`src/rtl/led_display_arbiter_pkg.sv`:
```
// Shared definitions for the LED display arbiter: segment codes, state encoding,
// requester indices.
package led_display_arbiter_pkg;

   // Active-low segments, bit 7 = a ... bit 1 = g, bit 0 = dp.
   localparam logic [7:0] NONE      = 8'b1111_1111;
   localparam logic [7:0] ZERO      = 8'b0000_0011;
   localparam logic [7:0] ONE       = 8'b1001_1111;
   localparam logic [7:0] TWO       = 8'b0010_0101;
   localparam logic [7:0] THREE     = 8'b0000_1101;
   localparam logic [7:0] FOUR      = 8'b1001_1001;
   localparam logic [7:0] CORRECT   = 8'b0110_0011;
   localparam logic [7:0] INCORRECT = 8'b0110_0001;

   typedef enum logic [1:0] {
      StIdle  = 2'd0,
      StShow  = 2'd1,
      StBlank = 2'd2
   } arb_state_e;

   localparam logic [1:0] ReqLock  = 2'd0;
   localparam logic [1:0] ReqAlarm = 2'd1;
   localparam logic [1:0] ReqCount = 2'd2;

   function automatic logic [2:0] onehot3(input logic [1:0] idx);
      return 3'b001 << idx;
   endfunction

endpackage

```
`src/rtl/rr_pick3.sv`:
```
// Combinational round-robin picker over three requesters; the search starts
// just after the previous winner.
module rr_pick3 (
   input  logic [2:0] req_i,
   input  logic [1:0] last_i,
   output logic [1:0] winner_o,
   output logic       valid_o
);

   logic [1:0] idx;
   logic       found;

   always_comb begin
      winner_o = 2'd0;
      found    = 1'b0;
      idx      = (last_i >= 2'd2) ? 2'd0 : last_i + 2'd1;
      for (int k = 0; k < 3; k++) begin
         if (!found && req_i[idx]) begin
            winner_o = idx;
            found    = 1'b1;
         end
         idx = (idx == 2'd2) ? 2'd0 : idx + 2'd1;
      end
      valid_o = found;
   end

endmodule

```
`src/rtl/led_display_arbiter.sv`:
```
// Shares one 7-segment LED between three requesters: round-robin ownership with a
// minimum hold under contention and a blank gap between owners.
module led_display_arbiter
   import led_display_arbiter_pkg::*;
#(
   parameter logic [12:0] HOLD_TICKS    = 13'd7199,
   parameter logic [7:0]  BLANK_TICKS   = 8'd255,
   parameter logic [7:0]  BLANK_PATTERN = NONE
) (
   input  logic        clk,
   input  logic        reset,
   input  logic        tick,
   input  logic [2:0]  req,
   input  logic [23:0] req_pattern,
   output logic [2:0]  grant,
   output logic [7:0]  LED,
   output logic        busy
);

   localparam logic [12:0] HoldEff   = (HOLD_TICKS == 13'd0) ? 13'd1 : HOLD_TICKS;
   localparam logic [12:0] HoldLast  = HoldEff - 13'd1;
   localparam logic [7:0]  BlankLast = BLANK_TICKS - 8'd1;

   arb_state_e  state_q, state_d;
   logic [2:0]  grant_q, grant_d;
   logic [7:0]  led_q, led_d;
   logic [12:0] hold_cnt_q, hold_cnt_d;
   logic [7:0]  blank_cnt_q, blank_cnt_d;
   logic [1:0]  last_q, last_d;

   logic [1:0]  pick_idx;
   logic        pick_valid;
   logic [12:0] hold_inc;
   logic [7:0]  owner_pat;
   logic        owner_req, other_req, release_now, arb;

   rr_pick3 u_pick (
      .req_i    (req),
      .last_i   (last_q),
      .winner_o (pick_idx),
      .valid_o  (pick_valid)
   );

   always_comb begin
      state_d     = state_q;
      grant_d     = grant_q;
      led_d       = led_q;
      hold_cnt_d  = hold_cnt_q;
      blank_cnt_d = blank_cnt_q;
      last_d      = last_q;
      arb         = 1'b0;

      hold_inc    = (hold_cnt_q >= HoldEff) ? hold_cnt_q : hold_cnt_q + 13'd1;
      owner_req   = |(req & grant_q);
      other_req   = |(req & ~grant_q);
      release_now = tick && (!owner_req || (other_req && hold_inc >= HoldLast));

      unique case (last_q)
         ReqLock:  owner_pat = req_pattern[7:0];
         ReqAlarm: owner_pat = req_pattern[15:8];
         default:  owner_pat = req_pattern[23:16];
      endcase

      unique case (state_q)
         StIdle: begin
            led_d = BLANK_PATTERN;
            arb   = tick;
         end
         StShow: begin
            led_d = owner_pat;
            if (tick) hold_cnt_d = hold_inc;
            if (release_now) begin
               grant_d     = 3'b000;
               led_d       = BLANK_PATTERN;
               blank_cnt_d = 8'd0;
               if (BLANK_TICKS == 8'd0) arb = 1'b1;
               else state_d = StBlank;
            end
         end
         StBlank: begin
            led_d   = BLANK_PATTERN;
            grant_d = 3'b000;
            if (tick) begin
               if (blank_cnt_q == BlankLast) arb = 1'b1;
               else blank_cnt_d = blank_cnt_q + 8'd1;
            end
         end
         default: begin
            state_d = StIdle;
            grant_d = 3'b000;
            led_d   = BLANK_PATTERN;
         end
      endcase

      // Shared arbitration step for IDLE, end of BLANK and zero-length blank.
      if (arb) begin
         if (pick_valid) begin
            state_d    = StShow;
            grant_d    = onehot3(pick_idx);
            last_d     = pick_idx;
            hold_cnt_d = 13'd0;
         end else begin
            state_d = StIdle;
         end
      end
   end

   always_ff @(posedge clk or posedge reset) begin
      if (reset) begin
         state_q     <= StIdle;
         grant_q     <= 3'b000;
         led_q       <= BLANK_PATTERN;
         hold_cnt_q  <= 13'd0;
         blank_cnt_q <= 8'd0;
         last_q      <= ReqCount;
      end else begin
         state_q     <= state_d;
         grant_q     <= grant_d;
         led_q       <= led_d;
         hold_cnt_q  <= hold_cnt_d;
         blank_cnt_q <= blank_cnt_d;
         last_q      <= last_d;
      end
   end

   assign grant = grant_q;
   assign LED   = led_q;
   assign busy  = (state_q != StIdle);

endmodule

```
`config.mk`:
```
export PLATFORM = ihp-sg13g2
export DESIGN_NAME = led_display_arbiter
export DESIGN_NICKNAME = d
export VERILOG_FILES = /design/src/rtl/led_display_arbiter_pkg.sv /design/src/rtl/rr_pick3.sv /design/src/rtl/led_display_arbiter.sv
export SDC_FILE = /design/constraint.sdc
export NUM_CORES = 1
export LEC_CHECK = 0
export ABC_AREA = 1
export ABC_CLOCK_PERIOD_IN_PS = 1460
export BUFFER_PORTS_ARGS = -buffer_cell sg13g2_buf_2
export CAP_MARGIN = 25
export CORE_UTILIZATION = 25
export CTS_BUF_LIST = sg13g2_buf_4 sg13g2_buf_8 sg13g2_buf_16
export DETAILED_ROUTE_END_ITERATION = 6
export GPL_TIMING_DRIVEN = 0
export PLACE_DENSITY = 0.52
export SLEW_MARGIN = 30
export SYNTH_ARGS = -nofsm -noshare
export SYNTH_HDL_FRONTEND = slang
export SYNTH_SLANG_ARGS = --single-unit
```
`constraint.sdc`:
```
create_clock -name clk -period 1.46 [get_ports clk]
set_input_delay 0.292 -clock clk [delete_from_list [all_inputs] [get_ports clk]]
set_output_delay 0.292 -clock clk [all_outputs]
set_load 0.02 [all_outputs]
```
`ihp-sg13g2_excerpts/config.mk`:
```
# Excerpt of ihp-sg13g2/config.mk
# The design's config.mk overrides what is set with ?=.
export DONT_USE_CELLS += \
sg13g2_lgcp_1 \
sg13g2_sighold \
sg13g2_slgcp_1 \
sg13g2_dfrbp_2
export IO_PLACER_V ?= Metal2
export IO_PLACER_H ?= Metal3
export CORE_MARGIN ?= 17.5
export PLACE_DENSITY ?= 0.65
export MIN_ROUTING_LAYER    ?= Metal2
export MAX_ROUTING_LAYER    ?= Metal5
```
`ihp-sg13g2_excerpts/tech.lef`:
```
# Excerpt of ihp-sg13g2/lef/sg13g2_tech.lef
LAYER Metal2
  TYPE ROUTING ;
  DIRECTION VERTICAL ;
  PITCH 0.48 ;
  WIDTH 0.20 ;
END Metal2
LAYER Metal3
  TYPE ROUTING ;
  DIRECTION HORIZONTAL ;
  PITCH 0.42 ;
  WIDTH 0.20 ;
END Metal3
LAYER Metal4
  TYPE ROUTING ;
  DIRECTION VERTICAL ;
  PITCH 0.48 ;
  WIDTH 0.20 ;
END Metal4
LAYER Metal5
  TYPE ROUTING ;
  DIRECTION HORIZONTAL ;
  PITCH 0.42 ;
  WIDTH 0.20 ;
END Metal5
# Excerpt of ihp-sg13g2/lef/sg13g2_stdcell.lef
SITE CoreSite
  CLASS CORE ;
  SIZE 0.48 BY 3.78 ;
END CoreSite
```
`ihp-sg13g2_excerpts/setRC.tcl`:
```
# Excerpt of ihp-sg13g2/setRC.tcl
# kohm/um and pF/um, for estimates until the routed wires are extracted.
set_layer_rc -layer Metal2 -resistance 2.53519E-03 -capacitance 1.69121E-04
set_layer_rc -layer Metal3 -resistance 1.54329E-03 -capacitance 1.82832E-04
set_layer_rc -layer Metal4 -resistance 6.31424E-04 -capacitance 1.66454E-04
set_layer_rc -layer Metal5 -resistance 6.84051E-04 -capacitance 8.57431E-05
set_wire_rc -signal -resistance 2.07259E-03 -capacitance 1.73072E-04
set_wire_rc -clock -resistance 2.48603E-03 -capacitance 1.44812E-04
```
`ihp-sg13g2_excerpts/cells.lib`:
```
/* Excerpt of the cell library that the flow read, with its values unchanged. Cells: for some kinds
   of gate, the type with the most total area after synthesis of run 1. It also covers part of the
   worst setup path after layout of run 1. Delay tables are given for some arcs of that path. Other
   cells, attributes and tables are omitted. */
/* ihp-sg13g2/lib/sg13g2_stdcell_typ_1p20V_25C.lib */
library (sg13g2_stdcell_typ_1p20V_25C) {
  delay_model : table_lookup;
  capacitive_load_unit (1,pf);
  leakage_power_unit : "1pW";
  time_unit : "1ns";
  voltage_unit : "1V";
  nom_temperature : 25;
  nom_voltage : 1.2;
  operating_conditions (sg13g2_stdcell_typ_1p20V_25C) {
    process : 1;
    temperature : 25;
    voltage : 1.2;
  }
  lu_table_template (TIMING_DELAY_7x7ds1) {
    variable_1 : input_net_transition;
    variable_2 : total_output_net_capacitance;
  }
  cell (sg13g2_buf_1) {
    area : 7.2576;
    pin (X) {
      direction : "output";
      function : "A";
      max_capacitance : 0.3;
      timing () {
        related_pin : "A";
        timing_sense : positive_unate;
        timing_type : combinational;
        cell_fall (TIMING_DELAY_7x7ds1) {
          index_1 ("0.0186, 0.0966, 0.174, 0.3294, 0.6408, 1.263, 2.5074");
          index_2 ("0.001, 0.0234, 0.039, 0.0648, 0.108, 0.18, 0.3");
          values ( \
            "0.0526983, 0.107891, 0.142774, 0.200168, 0.296146, 0.455843, 0.722237", \
            "0.0854813, 0.142136, 0.177085, 0.234525, 0.330515, 0.491617, 0.756459", \
            "0.105421, 0.163464, 0.198522, 0.256115, 0.352066, 0.511884, 0.778005", \
            "0.132725, 0.194589, 0.229552, 0.287209, 0.383192, 0.54323, 0.809102", \
            "0.16867, 0.237272, 0.27227, 0.32979, 0.425438, 0.585066, 0.851331", \
            "0.212305, 0.292907, 0.329177, 0.387075, 0.482603, 0.641712, 0.908017", \
            "0.262584, 0.362418, 0.402889, 0.463657, 0.559591, 0.719389, 0.985341" \
          );
        }
      }
    }
    pin (A) {
      direction : "input";
      capacitance : 0.00226339;
      rise_capacitance : 0.00229273;
      fall_capacitance : 0.00223405;
    }
  }
  cell (sg13g2_dfrbpq_1) {
    area : 48.9888;
    cell_leakage_power : 510.516;
    pin (Q) {
      direction : "output";
      function : "IQ";
      max_capacitance : 0.3;
    }
    pin (CLK) {
      direction : "input";
      capacitance : 0.00276968;
      rise_capacitance : 0.00296935;
      fall_capacitance : 0.00253673;
    }
    pin (D) {
      direction : "input";
      capacitance : 0.00141962;
      rise_capacitance : 0.00140953;
      fall_capacitance : 0.00142972;
    }
    pin (RESET_B) {
      direction : "input";
      capacitance : 0.00508666;
      rise_capacitance : 0.00509659;
      fall_capacitance : 0.00507838;
    }
    ff (IQ,IQN) {
      clear : "RESET_B'";
      clocked_on : "CLK";
      next_state : "D";
    }
  }
  cell (sg13g2_inv_1) {
    area : 5.4432;
    cell_leakage_power : 63.0032;
    pin (Y) {
      direction : "output";
      function : "!(A)";
      max_capacitance : 0.3;
    }
    pin (A) {
      direction : "input";
      capacitance : 0.00286745;
      rise_capacitance : 0.0029192;
      fall_capacitance : 0.00281571;
    }
  }
  cell (sg13g2_nand2_1) {
    area : 7.2576;
    cell_leakage_power : 81.2456;
    pin (Y) {
      direction : "output";
      function : "!(A*B)";
      max_capacitance : 0.3;
    }
    pin (A) {
      direction : "input";
      capacitance : 0.00288593;
      rise_capacitance : 0.00292764;
      fall_capacitance : 0.00284422;
    }
    pin (B) {
      direction : "input";
      capacitance : 0.00297812;
      rise_capacitance : 0.00309603;
      fall_capacitance : 0.0028602;
    }
  }
  cell (sg13g2_nand2_2) {
    area : 10.8864;
    pin (Y) {
      direction : "output";
      function : "!(A*B)";
      max_capacitance : 0.6;
      timing () {
        related_pin : "A";
        timing_sense : negative_unate;
        timing_type : combinational;
        cell_rise (TIMING_DELAY_7x7ds1) {
          index_1 ("0.0186, 0.0966, 0.174, 0.3294, 0.6408, 1.263, 2.5074");
          index_2 ("0.001, 0.0468, 0.078, 0.1296, 0.216, 0.36, 0.6");
          values ( \
            "0.0204448, 0.0866931, 0.130066, 0.201709, 0.321519, 0.521535, 0.854174", \
            "0.0389719, 0.129352, 0.17423, 0.246253, 0.366263, 0.566894, 0.898911", \
            "0.0479238, 0.162963, 0.213153, 0.287989, 0.408361, 0.608127, 0.94122", \
            "0.0586559, 0.215349, 0.278572, 0.365618, 0.493871, 0.696396, 1.0294", \
            "0.0700427, 0.290943, 0.376267, 0.490198, 0.644725, 0.866484, 1.20814", \
            "0.0791267, 0.387389, 0.510154, 0.665455, 0.870482, 1.14542, 1.53377", \
            "0.0791996, 0.503868, 0.678895, 0.90381, 1.19155, 1.56492, 2.05927" \
          );
        }
      }
    }
    pin (A) {
      direction : "input";
      capacitance : 0.00559162;
      rise_capacitance : 0.00568422;
      fall_capacitance : 0.00549903;
    }
    pin (B) {
      direction : "input";
      capacitance : 0.00571313;
      rise_capacitance : 0.00595231;
      fall_capacitance : 0.00547395;
    }
  }
  cell (sg13g2_nor2_1) {
    area : 7.2576;
    cell_leakage_power : 82.9235;
    pin (Y) {
      direction : "output";
      function : "!(A+B)";
      max_capacitance : 0.3;
      timing () {
        related_pin : "B";
        timing_sense : negative_unate;
        timing_type : combinational;
        cell_rise (TIMING_DELAY_7x7ds1) {
          index_1 ("0.0186, 0.0966, 0.174, 0.3294, 0.6408, 1.263, 2.5074");
          index_2 ("0.001, 0.0234, 0.039, 0.0648, 0.108, 0.18, 0.3");
          values ( \
            "0.0354437, 0.167884, 0.257977, 0.406183, 0.654438, 1.06774, 1.75696", \
            "0.0583183, 0.203188, 0.293381, 0.442158, 0.690831, 1.10461, 1.79402", \
            "0.0706742, 0.236449, 0.327929, 0.476635, 0.725244, 1.14, 1.82824", \
            "0.0875366, 0.294866, 0.395804, 0.54924, 0.798443, 1.21217, 1.90141", \
            "0.110238, 0.382659, 0.507416, 0.682432, 0.944948, 1.36212, 2.05097", \
            "0.139966, 0.503209, 0.664244, 0.885028, 1.19355, 1.64636, 2.34522", \
            "0.178398, 0.659607, 0.878351, 1.16965, 1.5666, 2.11326, 2.89652" \
          );
        }
      }
    }
    pin (A) {
      direction : "input";
      capacitance : 0.00304068;
      rise_capacitance : 0.00301218;
      fall_capacitance : 0.00306918;
    }
    pin (B) {
      direction : "input";
      capacitance : 0.00291906;
      rise_capacitance : 0.00299277;
      fall_capacitance : 0.00284534;
    }
  }
}
```
Yosys cells after proc, flatten, opt, wreduce, memory -nomap -nowiden
Cells that the tools add are included.

word-level totals
  bits in registers = 36
  input port bits = 30
  output and inout port bits = 12
  word-level logic and storage cells = 88

cells by class
  $add $sub $neg = 5
  $lt $le $gt $ge = 6
  eq/ne operators = 11
  shift-type cells = 1
  muxes and demuxes = 38
  bitwise operators = 3
  reductions and logical operators = 18

operators by type and width
  cell                   count
  $mux 13                5
  $mux 8                 5
  $pmux 8 s2             2
  $ge 13x13->1 const B   2
  $mux 2                 8
  $add 13x1->13 const B  1
  $lt 2x3->1 const B     3
  $mux 1                 9
  $mux 3                 3
  $add 8x1->8 const B    1
  $eq 8x8->1 const B     1
  $add 2x1->2 const B    3
  $and 3x3->3            2
  $bmux 1 s2             3
  $eq 2x2->1 const B     3
  $ne 2x2->1 const B     3
  $pmux 3 s2             1
  $reduce_or 3->1        2
  $eq 2x1->1 const B     2
  $logic_and 1x1->1      4
  $logic_not 2->1        2
  $pmux 2 s2             1
  $reduce_and 2->1       2
  $reduce_and 4->1       1
  other kinds (10)       13

Logic depth before layout (Yosys ltp)
Gate-level depths: netlist of run 1.

  word-level depth = 14
  gate-level depth with buffers = 18
  gate-level depth less buffers = 18

Modules after synthesis
From an unflattened synthesis of run 1, not the netlist that was laid out.

unflattened totals
  cells, all modules = 329
  area total of the unflattened synthesis = 4115.0 sq um

by module, submodules not included
  module               instances  cells an instance  area each (sq um)  sequential area each (sq um)
  led_display_arbiter  1          301                3868.2             1763.6
  rr_pick3             1          28                 246.8              0.0

Least setup slack after synthesis of run 1
Ideal clock, no wire load.

  path type = flip-flop to flip-flop
  from = reg hold_cnt_q[3]
  to = reg blank_cnt_q[7]
  library setup time = 0.118 ns
  arrival = 1.304 ns
  data required time = 1.342 ns
  setup slack = 0.038 ns
  stages on the path, launching flop included = 16
  buffers on the path = 1
  clock period less this slack = 1.422 ns
  cells stage by stage = dfrbpq_1 > nand3_1 > nor2_2 > nand4_1 > nand2_1 > nand2_2 > nor2_2 > nand2_2 > nand2_2 > nand2_2 > nand2_2 > nand2_2 > nand2_2 > buf_8 > nand3_1 > nand2_1

between the ends
  longest elaborated chain between the ends = 8
  elaborated cells on any way between the ends = 9
  classes of those cells = add/sub: 1; order compare: 2; eq/ne: 1; mux: 1; reduce/logical: 4

ends and longest elaborated chain
  what                                           RTL line                    text
  start: declaration                             led_display_arbiter.sv:27   logic [12:0] hold_cnt_q, hold_cnt_d;
  start signal: assignment                       led_display_arbiter.sv:120  hold_cnt_q <= hold_cnt_d;
  $add 13x1->13 or $ge 13x13->1 (tied branches)  led_display_arbiter.sv:53   hold_inc = (hold_cnt_q >= HoldEff) ? hold_cnt_q : hold_cnt_q + 13'd1;
  $mux 13 *                                      led_display_arbiter.sv:53
  $ge 13x13->1 *                                 led_display_arbiter.sv:56   release_now = tick && (!owner_req || (other_req && hold_inc >= HoldLast));
  $logic_and 1x1->1 *                            led_display_arbiter.sv:56
  $logic_or 1x1->1 *                             led_display_arbiter.sv:56
  $logic_and 1x1->1 *                            led_display_arbiter.sv:56
  $ne 2x2->1 (no source line) *                  --
  $reduce_and 4->1 (no source line) *            --
  end signal: assignment                         led_display_arbiter.sv:121  blank_cnt_q <= blank_cnt_d;
  end: declaration                               led_display_arbiter.sv:28   logic [7:0] blank_cnt_q, blank_cnt_d;

Mark *: on every way between the ends. The rest lies on a longest branch, timed or not.
A chain may end at the register's enable or synchronous reset.

Worst setup path in the final report of run 1
  from = reg hold_cnt_q[3]
  to = reg led_q[0] (netlist: LED[0])

between the ends
  longest elaborated chain between the ends = 8
  elaborated cells on any way between the ends = 9
  classes of those cells = add/sub: 1; order compare: 2; mux: 3; reduce/logical: 3

ends and longest elaborated chain
  what                                           RTL line                    text
  $add 13x1->13 or $ge 13x13->1 (tied branches)  led_display_arbiter.sv:53
  $mux 13 *                                      led_display_arbiter.sv:53
  $ge 13x13->1 *                                 led_display_arbiter.sv:56
  $logic_and 1x1->1 *                            led_display_arbiter.sv:56
  $logic_or 1x1->1 *                             led_display_arbiter.sv:56
  $logic_and 1x1->1 *                            led_display_arbiter.sv:56
  $mux 8 *                                       led_display_arbiter.sv:72   if (release_now) begin
  $mux 8 *                                       led_display_arbiter.sv:64   unique case (state_q)
  end signal: assignment                         led_display_arbiter.sv:119  led_q <= led_d;
  end: declaration                               led_display_arbiter.sv:26   logic [7:0] led_q, led_d;

Marked as above.

Use of the excerpt's cells after synthesis of run 1
cells by type
  cell type         count  area (sq um)
  dfrbpq_1          36     1763.6
  nand2_1           70     508.0
  nor2_1            40     290.3
  inv_1             44     239.5
  nand2_2           11     119.8
  buf_1             4      29.0
  other types (19)  100    1003.1
  all cells         305    3953.4

Slew, load and delay along the final worst setup path of run 1
With extracted wires. A load is pins plus wire; the timer also models wire resistance, so a delay can differ from the table's value at that load.

start of the path
  path type = flip-flop to flip-flop
  launch clock arrival = 0.2248 ns

arc by arc
  cell type  arc       transitions   wire delay to the input (ns)  slew at the input (ns)  fanout  output load (pF)  arc delay (ns)  output arrival (ns)
  dfrbpq_2   CLK to Q  rise to rise  0.0000                        0.0382                  3       0.0116            0.1935          0.4183
  nand3_1    C to Y    rise to fall  0.0001                        0.0375                  2       0.0123            0.1320          0.5504
  nor2_2     B to Y    fall to rise  0.0001                        0.1217                  2       0.0137            0.1047          0.6552
  buf_8      A to X    rise to rise  0.0002                        0.0872                  8       0.0436            0.1058          0.7612
  nand4_1    A to Y    rise to fall  0.0004                        0.0364                  3       0.0142            0.1697          0.9313
  nand2b_2   B to Y    fall to rise  0.0002                        0.1866                  2       0.0096            0.0707          1.0021
  nand2_2    A to Y    rise to fall  0.0001                        0.0569                  1       0.0064            0.0511          1.0533
  nand2_2    B to Y    fall to rise  0.0001                        0.0374                  1       0.0107            0.0453          1.0987
  nor2_2     A to Y    rise to fall  0.0001                        0.0382                  1       0.0072            0.0386          1.1374
  nand2_2    B to Y    fall to rise  0.0001                        0.0254                  1       0.0067            0.0351          1.1725
  nand2_2    A to Y    rise to fall  0.0000                        0.0276                  1       0.0109            0.0524          1.2249
  nand2_2    A to Y    fall to rise  0.0002                        0.0467                  1       0.0062            0.0357          1.2608
  nand2_2    A to Y    rise to fall  0.0000                        0.0399                  2       0.0116            0.0581          1.3189
  nand2_2    A to Y    fall to rise  0.0001                        0.0482                  1       0.0071            0.0375          1.3565
  nand2_2    A to Y    rise to fall  0.0000                        0.0326                  2       0.0124            0.0574          1.4139
  buf_8      A to X    fall to fall  0.0001                        0.0593                  4       0.0331            0.0937          1.5078
  buf_16     A to X    fall to fall  0.0004                        0.0284                  2       0.0280            0.0725          1.5807
  buf_1      A to X    fall to fall  0.0003                        0.0214                  1       0.0092            0.0741          1.6551
  buf_8      A to X    fall to fall  0.0001                        0.0373                  2       0.0149            0.0768          1.7320
  nor2_1     B to Y    fall to rise  0.0004                        0.0217                  1       0.0016            0.0402          1.7726

at the end point
  arrival = 1.7726 ns
  data required time = 1.5722 ns
  setup slack = -0.2005 ns

==> out/metrics.cfg, run 1 <==
[global_route]
antenna_found_initial=0
gr-usage-all-layers_pct=4.81
grt_pass1_vias=2333
grt_max_degree=9
grt.overflow.total=0
grt_pass1_wl_um=14200

[worst_setup_path]
max_stage_delay_ps=190
crit_required_ps=1570
endpoint_kind=flip-flop
crit_family=simple AND/OR/NAND/NOR gates
path_buf_inv=5
slowest_stage=dfrbpq_2
r2r_end=LED[0]
cp.depth=19
arrival_ps=1770
path_max_fanout=8
cp-start-kind=flip-flop
r2r.worst_path.cells=19
endpoint=LED[0]
cpMostUsedCell=nand2_2
critPathLaunch=hold_cnt_q[3]
crit_chain=nand3_1, nor2_2, buf_8, nand4_1, nand2b_2, nand2_2, nand2_2, nor2_2, nand2_2, nand2_2, nand2_2, nand2_2, nand2_2, nand2_2, buf_8, buf_16, buf_1, buf_8, nor2_1
rrSetupSlack_ps=-200
crit_type=flip-flop to flip-flop
rr_startpoint=hold_cnt_q[3]

[cts]
holdBufCountCts=0
path_clk_slew_ps=40
cts.sinks=36
cts_tree=built
clock_latency_ps=230
cts_max_level=3
cts_max_path_buffers=2
numCtsBuffers=9
root_buffer=buf_4

[logic_synthesis]
synth_seq_cells=36
ys_warn_count=1
synth_nets=335
syn_inst=305
ys_types=25
syn-cell-area_mm2=0.00395
yosysSeqAreaShare_pct=44.6
avgSynthCellArea_um2=13.0

[pwr]
cellInternalPower_w=0.00249
power_leakage_nw=641
p_clk_share_pct=13.5
power_frac_seq_pct=48.6
p_sw_w=0.00113
combPwrFrac_pct=37.9
swShare_pct=31.2
peakVddDrop_uv=10900
power_density_mw_per_mm2=709

[route]
drt-metal2-wl_um=5050
vias=2241
drtPass1Iterations=4
wl_metal3_um=3810
drtIter0Drc=117
wl_per_cell_um=21.7
routed_wl_um=9020
drc=0
drtAntennaViolNets=0
wl_metal4_um=163
vias_per_cell=5.40

[sta]
slew_headroom_pct=89.3
finalHoldViolCount=0
tightest_slew_ps=268
clock.fmax_ghz=0.602
fin_crit_ps=1660
setup_viol=21
hold_slack_ps=259
skew_ps=8.53
timing.final.ws_setup_ps=-200
drv_fanout=0
grt_setup_unrepaired=yes
min_period_over_period_pct=114
final_max_slew_viol_count=0

[status]
status=complete, but fails checks
violations=negative setup slack

[place]
place.gp.congestion=0.475
post-place-cells=361
io_buffer_count=41
hpwl_um=6510

[hold_path]
hold_start=req_pattern[0]
hold_path_class=primary input to flip-flop

[floorplan]
core_area_mm2=0.0152
die_x_um=161
ios=42
initial_core_util_pct=26.1
die_h_um=161
rows=32
die-area_mm2=0.0258
tap_cells=0

[final_layout]
n_antenna_cell=0
syn2layout_area_growth_pct=28.9
post_layout_nonfiller_instances=415
drive_gt1_share_pct=24.6
finalNetCount=443

[run]
drv_cap=0

placed cells by master (no fill, tap or decap), types with 9 or more instances in the layout:
| cell type | n |
|---|---|
| nand2_2 | 21 |
| dfrbpq_1 | 34 |
| buf_1 | 53 |
| inv_1 | 44 |
| nor2_1 | 33 |
| nor3_1 | 15 |
| a21oi_1 | 9 |
| nand2_1 | 60 |
| buf_2 | 44 |
| buf_4 | 10 |
| nor2_2 | 10 |
| nand3_1 | 26 |
flip-flops by register name (all words and copies together) (netlist names):
name / flops
last_q: 2
blank_cnt_q: 8
state_q: 2
hold_cnt_q: 13
LED: 8
grant: 3
power by group through the flow:
| stage | Clock [W] | Combinational [W] | Sequential (W) |
|---|---|---|---|
| after detailed placement | 0 | 0.00113 | 0.00177 |
| final | 0.000489 | 0.00137 | 0.00176 |
| after global routing | 0.000542 | 0.00153 | 0.00178 |
| after CTS | 0.000501 | 0.00129 | 0.00175 |
| after global placement | 0 | 0.00106 | 0.00177 |
| after floorplan | 0 | 0.000745 | 0.00176 |
metal layers:
layer | vias up | track usage (%) | part of all wire [%]
Metal1 | 1228 | - | -
Metal2 | 980 | 11.8 | 56
Metal3 | 33 | 7.88 | 42
Metal4 | 0 | 0 | 1.8
Metal5 | - | 0 | 0
synth_stat cells:
cell type  number  area share [%]
a21o_1          1            0.32
nor3_2          1            0.41
buf_8           1            0.60
nor2b_1         9             2.1
dfrbpq_1       36              45
nand2b_1        5             1.1
inv_1          44             6.1
nor3_1         15             3.4
nand2b_2        1            0.37
and2_1          1            0.23
nand3_1        26             6.0
buf_1           4            0.73
a21oi_1        11             2.5
nor2_1         40             7.3
a22oi_1         6             1.6
inv_2           1            0.18
nor2_2          3            0.83
nand2_2        11             3.0
nand2_1        70              13
nand3b_1        2            0.64
and3_1          2            0.64
buf_2           1            0.23
nand4_1         2            0.55
o21ai_1         6             1.4
a221oi_1        6             2.2
kinds of logic (layout without fill, tap and decap cells):
| group | Yosys count | count (layout) | synth area share [%] |
|---|---|---|---|
| and+or+nand+nor | 188 | 188 | 39.5 |
| DFF | 36 | 36 | 44.6 |
| AOI/OAI and AO/OA | 30 | 30 | 8.07 |
| buffers and inverters | 51 | 161 | 7.80 |
worst min-delay path by stage:
stage | cells past startpoint | to | slack, ps
after floorplan | 2 | hold_cnt_q[4] | 270
after global placement | 2 | hold_cnt_q[4] | 280
after detailed placement | 2 | hold_cnt_q[4] | 280
after CTS | 4 | LED[0] | 250
after global routing | 4 | LED[0] | 240
final | 4 | LED[0] | 260
layout make-up:
class	instances	area [um2]
Fill cell	1058	10100
Multi-Input combinational cell	218	1960
Sequential cell	36	1770
Timing Repair Buffer	97	875
Inverter	45	258
Clock buffer	9	131
Buffer	6	85.3
Clock inverter	4	21.8
worst reg2reg max path, stage delays in order, from the launching register on:
cell	delay (ps)
dfrbpq_2	190
nand3_1	130
nor2_2	100
buf_8	110
nand4_1	170
nand2b_2	70
nand2_2	50
nand2_2	50
nor2_2	40
nand2_2	40
nand2_2	50
nand2_2	40
nand2_2	60
nand2_2	40
nand2_2	60
buf_8	90
buf_16	70
buf_1	70
buf_8	80
nor2_1	40
timing repair:
action / in CTS / in global routing
pin swaps: 14 / 16
setup buffers: 37 / 14
resized for setup: 26 / 18
endpoints found under the hold margin: 0 / 0
endpoints found under the setup margin: 35 / 32
metrics by stage:
step | setup WS [ps] | util, % | cell area (um2) | total power [W] | TNS, ps
floorplan | 38.2 | - | 3950 | 0.00251 | 0
global placement | -268 | 28.5 | 4330 | 0.00283 | -8660
detailed placement | -651 | 29.3 | 4430 | 0.00290 | -12630
CTS | -142 | 32.8 | 4970 | 0.00354 | -2050
global route | -328 | 33.6 | 5090 | 0.00385 | -6060
finish | -200 | 33.6 | 5090 | 0.00361 | -3120
(Power assumes the default switching activity.)
==> run 2: changes to the inputs <==
--- a/config.mk
+++ b/config.mk
@@ -13,6 +13,7 @@
 export CTS_BUF_LIST = sg13g2_buf_4 sg13g2_buf_8 sg13g2_buf_16
 export DETAILED_ROUTE_END_ITERATION = 6
 export GPL_TIMING_DRIVEN = 0
+export MAX_ROUTING_LAYER = Metal4
 export PLACE_DENSITY = 0.52
 export SLEW_MARGIN = 30
 export SYNTH_ARGS = -nofsm -noshare
==> out/metrics.cfg, run 2 (synthesis results as in run 1) <==
[floorplan]
die_h_um=161
die-area_mm2=0.0258
tap_cells=0
die_x_um=161
initial_core_util_pct=26.1
core_area_mm2=0.0152
rows=32
ios=42

[worst_setup_path]
crit_required_ps=1570
path_max_fanout=8
rr_startpoint=hold_cnt_q[3]
cp.depth=19
slowest_stage=dfrbpq_2
crit_chain=nand3_1, nor2_2, buf_8, nand4_1, nand2b_2, nand2_2, nand2_2, nor2_2, nand2_2, nand2_2, nand2_2, nand2_2, nand2_2, nand2_2, buf_8, buf_16, buf_1, buf_8, nor2b_1
endpoint=LED[7]
r2r.worst_path.cells=19
cp-start-kind=flip-flop
max_stage_delay_ps=190
crit_type=flip-flop to flip-flop
cpMostUsedCell=nand2_2
rrSetupSlack_ps=-190
crit_family=simple AND/OR/NAND/NOR gates
path_buf_inv=5
arrival_ps=1760
endpoint_kind=flip-flop
critPathLaunch=hold_cnt_q[3]
r2r_end=LED[7]

[status]
violations=negative setup slack
status=complete, but fails checks

[sta]
timing.final.ws_setup_ps=-192
hold_slack_ps=257
fin_crit_ps=1650
final_max_slew_viol_count=0
grt_setup_unrepaired=yes
slew_headroom_pct=89.3
clock.fmax_ghz=0.605
skew_ps=9.42
finalHoldViolCount=0
drv_fanout=0
setup_viol=21
min_period_over_period_pct=113
tightest_slew_ps=269

[global_route]
gr-usage-all-layers_pct=6.68
grt_pass1_vias=2355
antenna_found_initial=0
grt_max_degree=9
grt_pass1_wl_um=14300
grt.overflow.total=0

[final_layout]
top_register=hold_cnt_q
post_layout_nonfiller_instances=415
finalNetCount=443
drive_gt1_share_pct=24.6
multi_input_area_mm2=0.00196
final_cell_mix=nand2_1 (60), buf_1 (53), inv_1 (44), buf_2 (44), dfrbpq_1 (34)
largest_reg_flops=13
seq_area_mm2=0.00177
syn2layout_area_growth_pct=28.9
fillers=1058
utilization_pct=33.6
n_antenna_cell=0
layout_commonest_cell=nand2_1

[place]
place.gp.congestion=0.597
hpwl_um=6510
io_buffer_count=41
post-place-cells=361

[cts]
clock_latency_ps=230
cts_max_path_buffers=2
holdBufCountCts=0
numCtsBuffers=9
cts_max_level=3
cts_tree=built
root_buffer=buf_4
path_clk_slew_ps=50
cts.sinks=36

[route]
drtIter0Drc=108
wl_per_cell_um=21.7
routed_wl_um=9000
drtAntennaViolNets=0
vias=2235
drtPass1Iterations=4
drc=0
vias_per_cell=5.39

[pwr]
cellInternalPower_w=0.00249
p_clk_share_pct=13.5
power_leakage_nw=641
combPwrFrac_pct=37.8
power_density_mw_per_mm2=708
swShare_pct=31.0
peakVddDrop_uv=10900
power_frac_seq_pct=48.7
p_sw_w=0.00112

[run]
drv_cap=0

[hold_path]
hold_path_class=primary input to flip-flop

[run 2: layout make-up]
| cell class | instances | share of cell area, % |
|---|---|---|
| plain buffers | 6 | 1.67 |
| clock buffers | 9 | 2.56 |
| clock inverters | 4 | 0.427 |
| inverters | 45 | 5.06 |
| multi-input cells | 218 | 38.4 |
| flip-flops and latches | 36 | 34.7 |
| repair buffers | 97 | 17.2 |
[run 2: layer usage]
| metal | vias up | wire length, um | global-route usage, % |
|---|---|---|---|
| Metal1 | 1226 | - | - |
| Metal4 | 0 | 240 | 0 |
| Metal3 | 34 | 3810 | 7.88 |
| Metal2 | 975 | 4950 | 11.8 |
| Metal5 | - | 0 | - |
[run 2: repair_timing]
action | CTS | global route
setup buffers | 37 | 14
resized for setup | 26 | 18
setup endpoints to repair | 35 | 32
gates cloned | 0 | 0
pin swaps | 14 | 16
[run 2: worst min path at each step]
| stage | from | endpoint | slack (ps) | depth (start not counted) |
|---|---|---|---|---|
| floorplan | hold_cnt_q[4] | hold_cnt_q[4] | 270 | 2 |
| global placement | hold_cnt_q[4] | hold_cnt_q[4] | 280 | 2 |
| detailed placement | hold_cnt_q[4] | hold_cnt_q[4] | 280 | 2 |
| CTS | req_pattern[0] | LED[0] | 250 | 4 |
| global route | req_pattern[0] | LED[0] | 240 | 4 |
| finish | req_pattern[5] | LED[5] | 260 | 4 |
[run 2: through the flow]
stage	area (um2)	setup WS [ps]	total power (W)	TNS [ps]
floorplan	3950	38.2	0.00251	0
global placement	4330	-268	0.00283	-8660
detailed placement	4430	-651	0.00290	-12630
CTS	4970	-142	0.00354	-2050
global route	5090	-328	0.00385	-6060
finish	5090	-192	0.00361	-2880
[run 2: power by group through the flow]
stage	Combinational, W	Clock [W]	Sequential (W)
6_report	0.00136	0.000487	0.00176
3_3_place_gp	0.00106	0	0.00177
2_1_floorplan	0.000745	0	0.00176
4_1_cts	0.00129	0.000501	0.00175
3_5_place_dp	0.00113	0	0.00177
5_1_grt	0.00153	0.000542	0.00178
[run 2: tightest hold or removal path: cells and delay by family]
kind	cells	cell delay, ps
buf+inv	1	50
simple gates	3	120
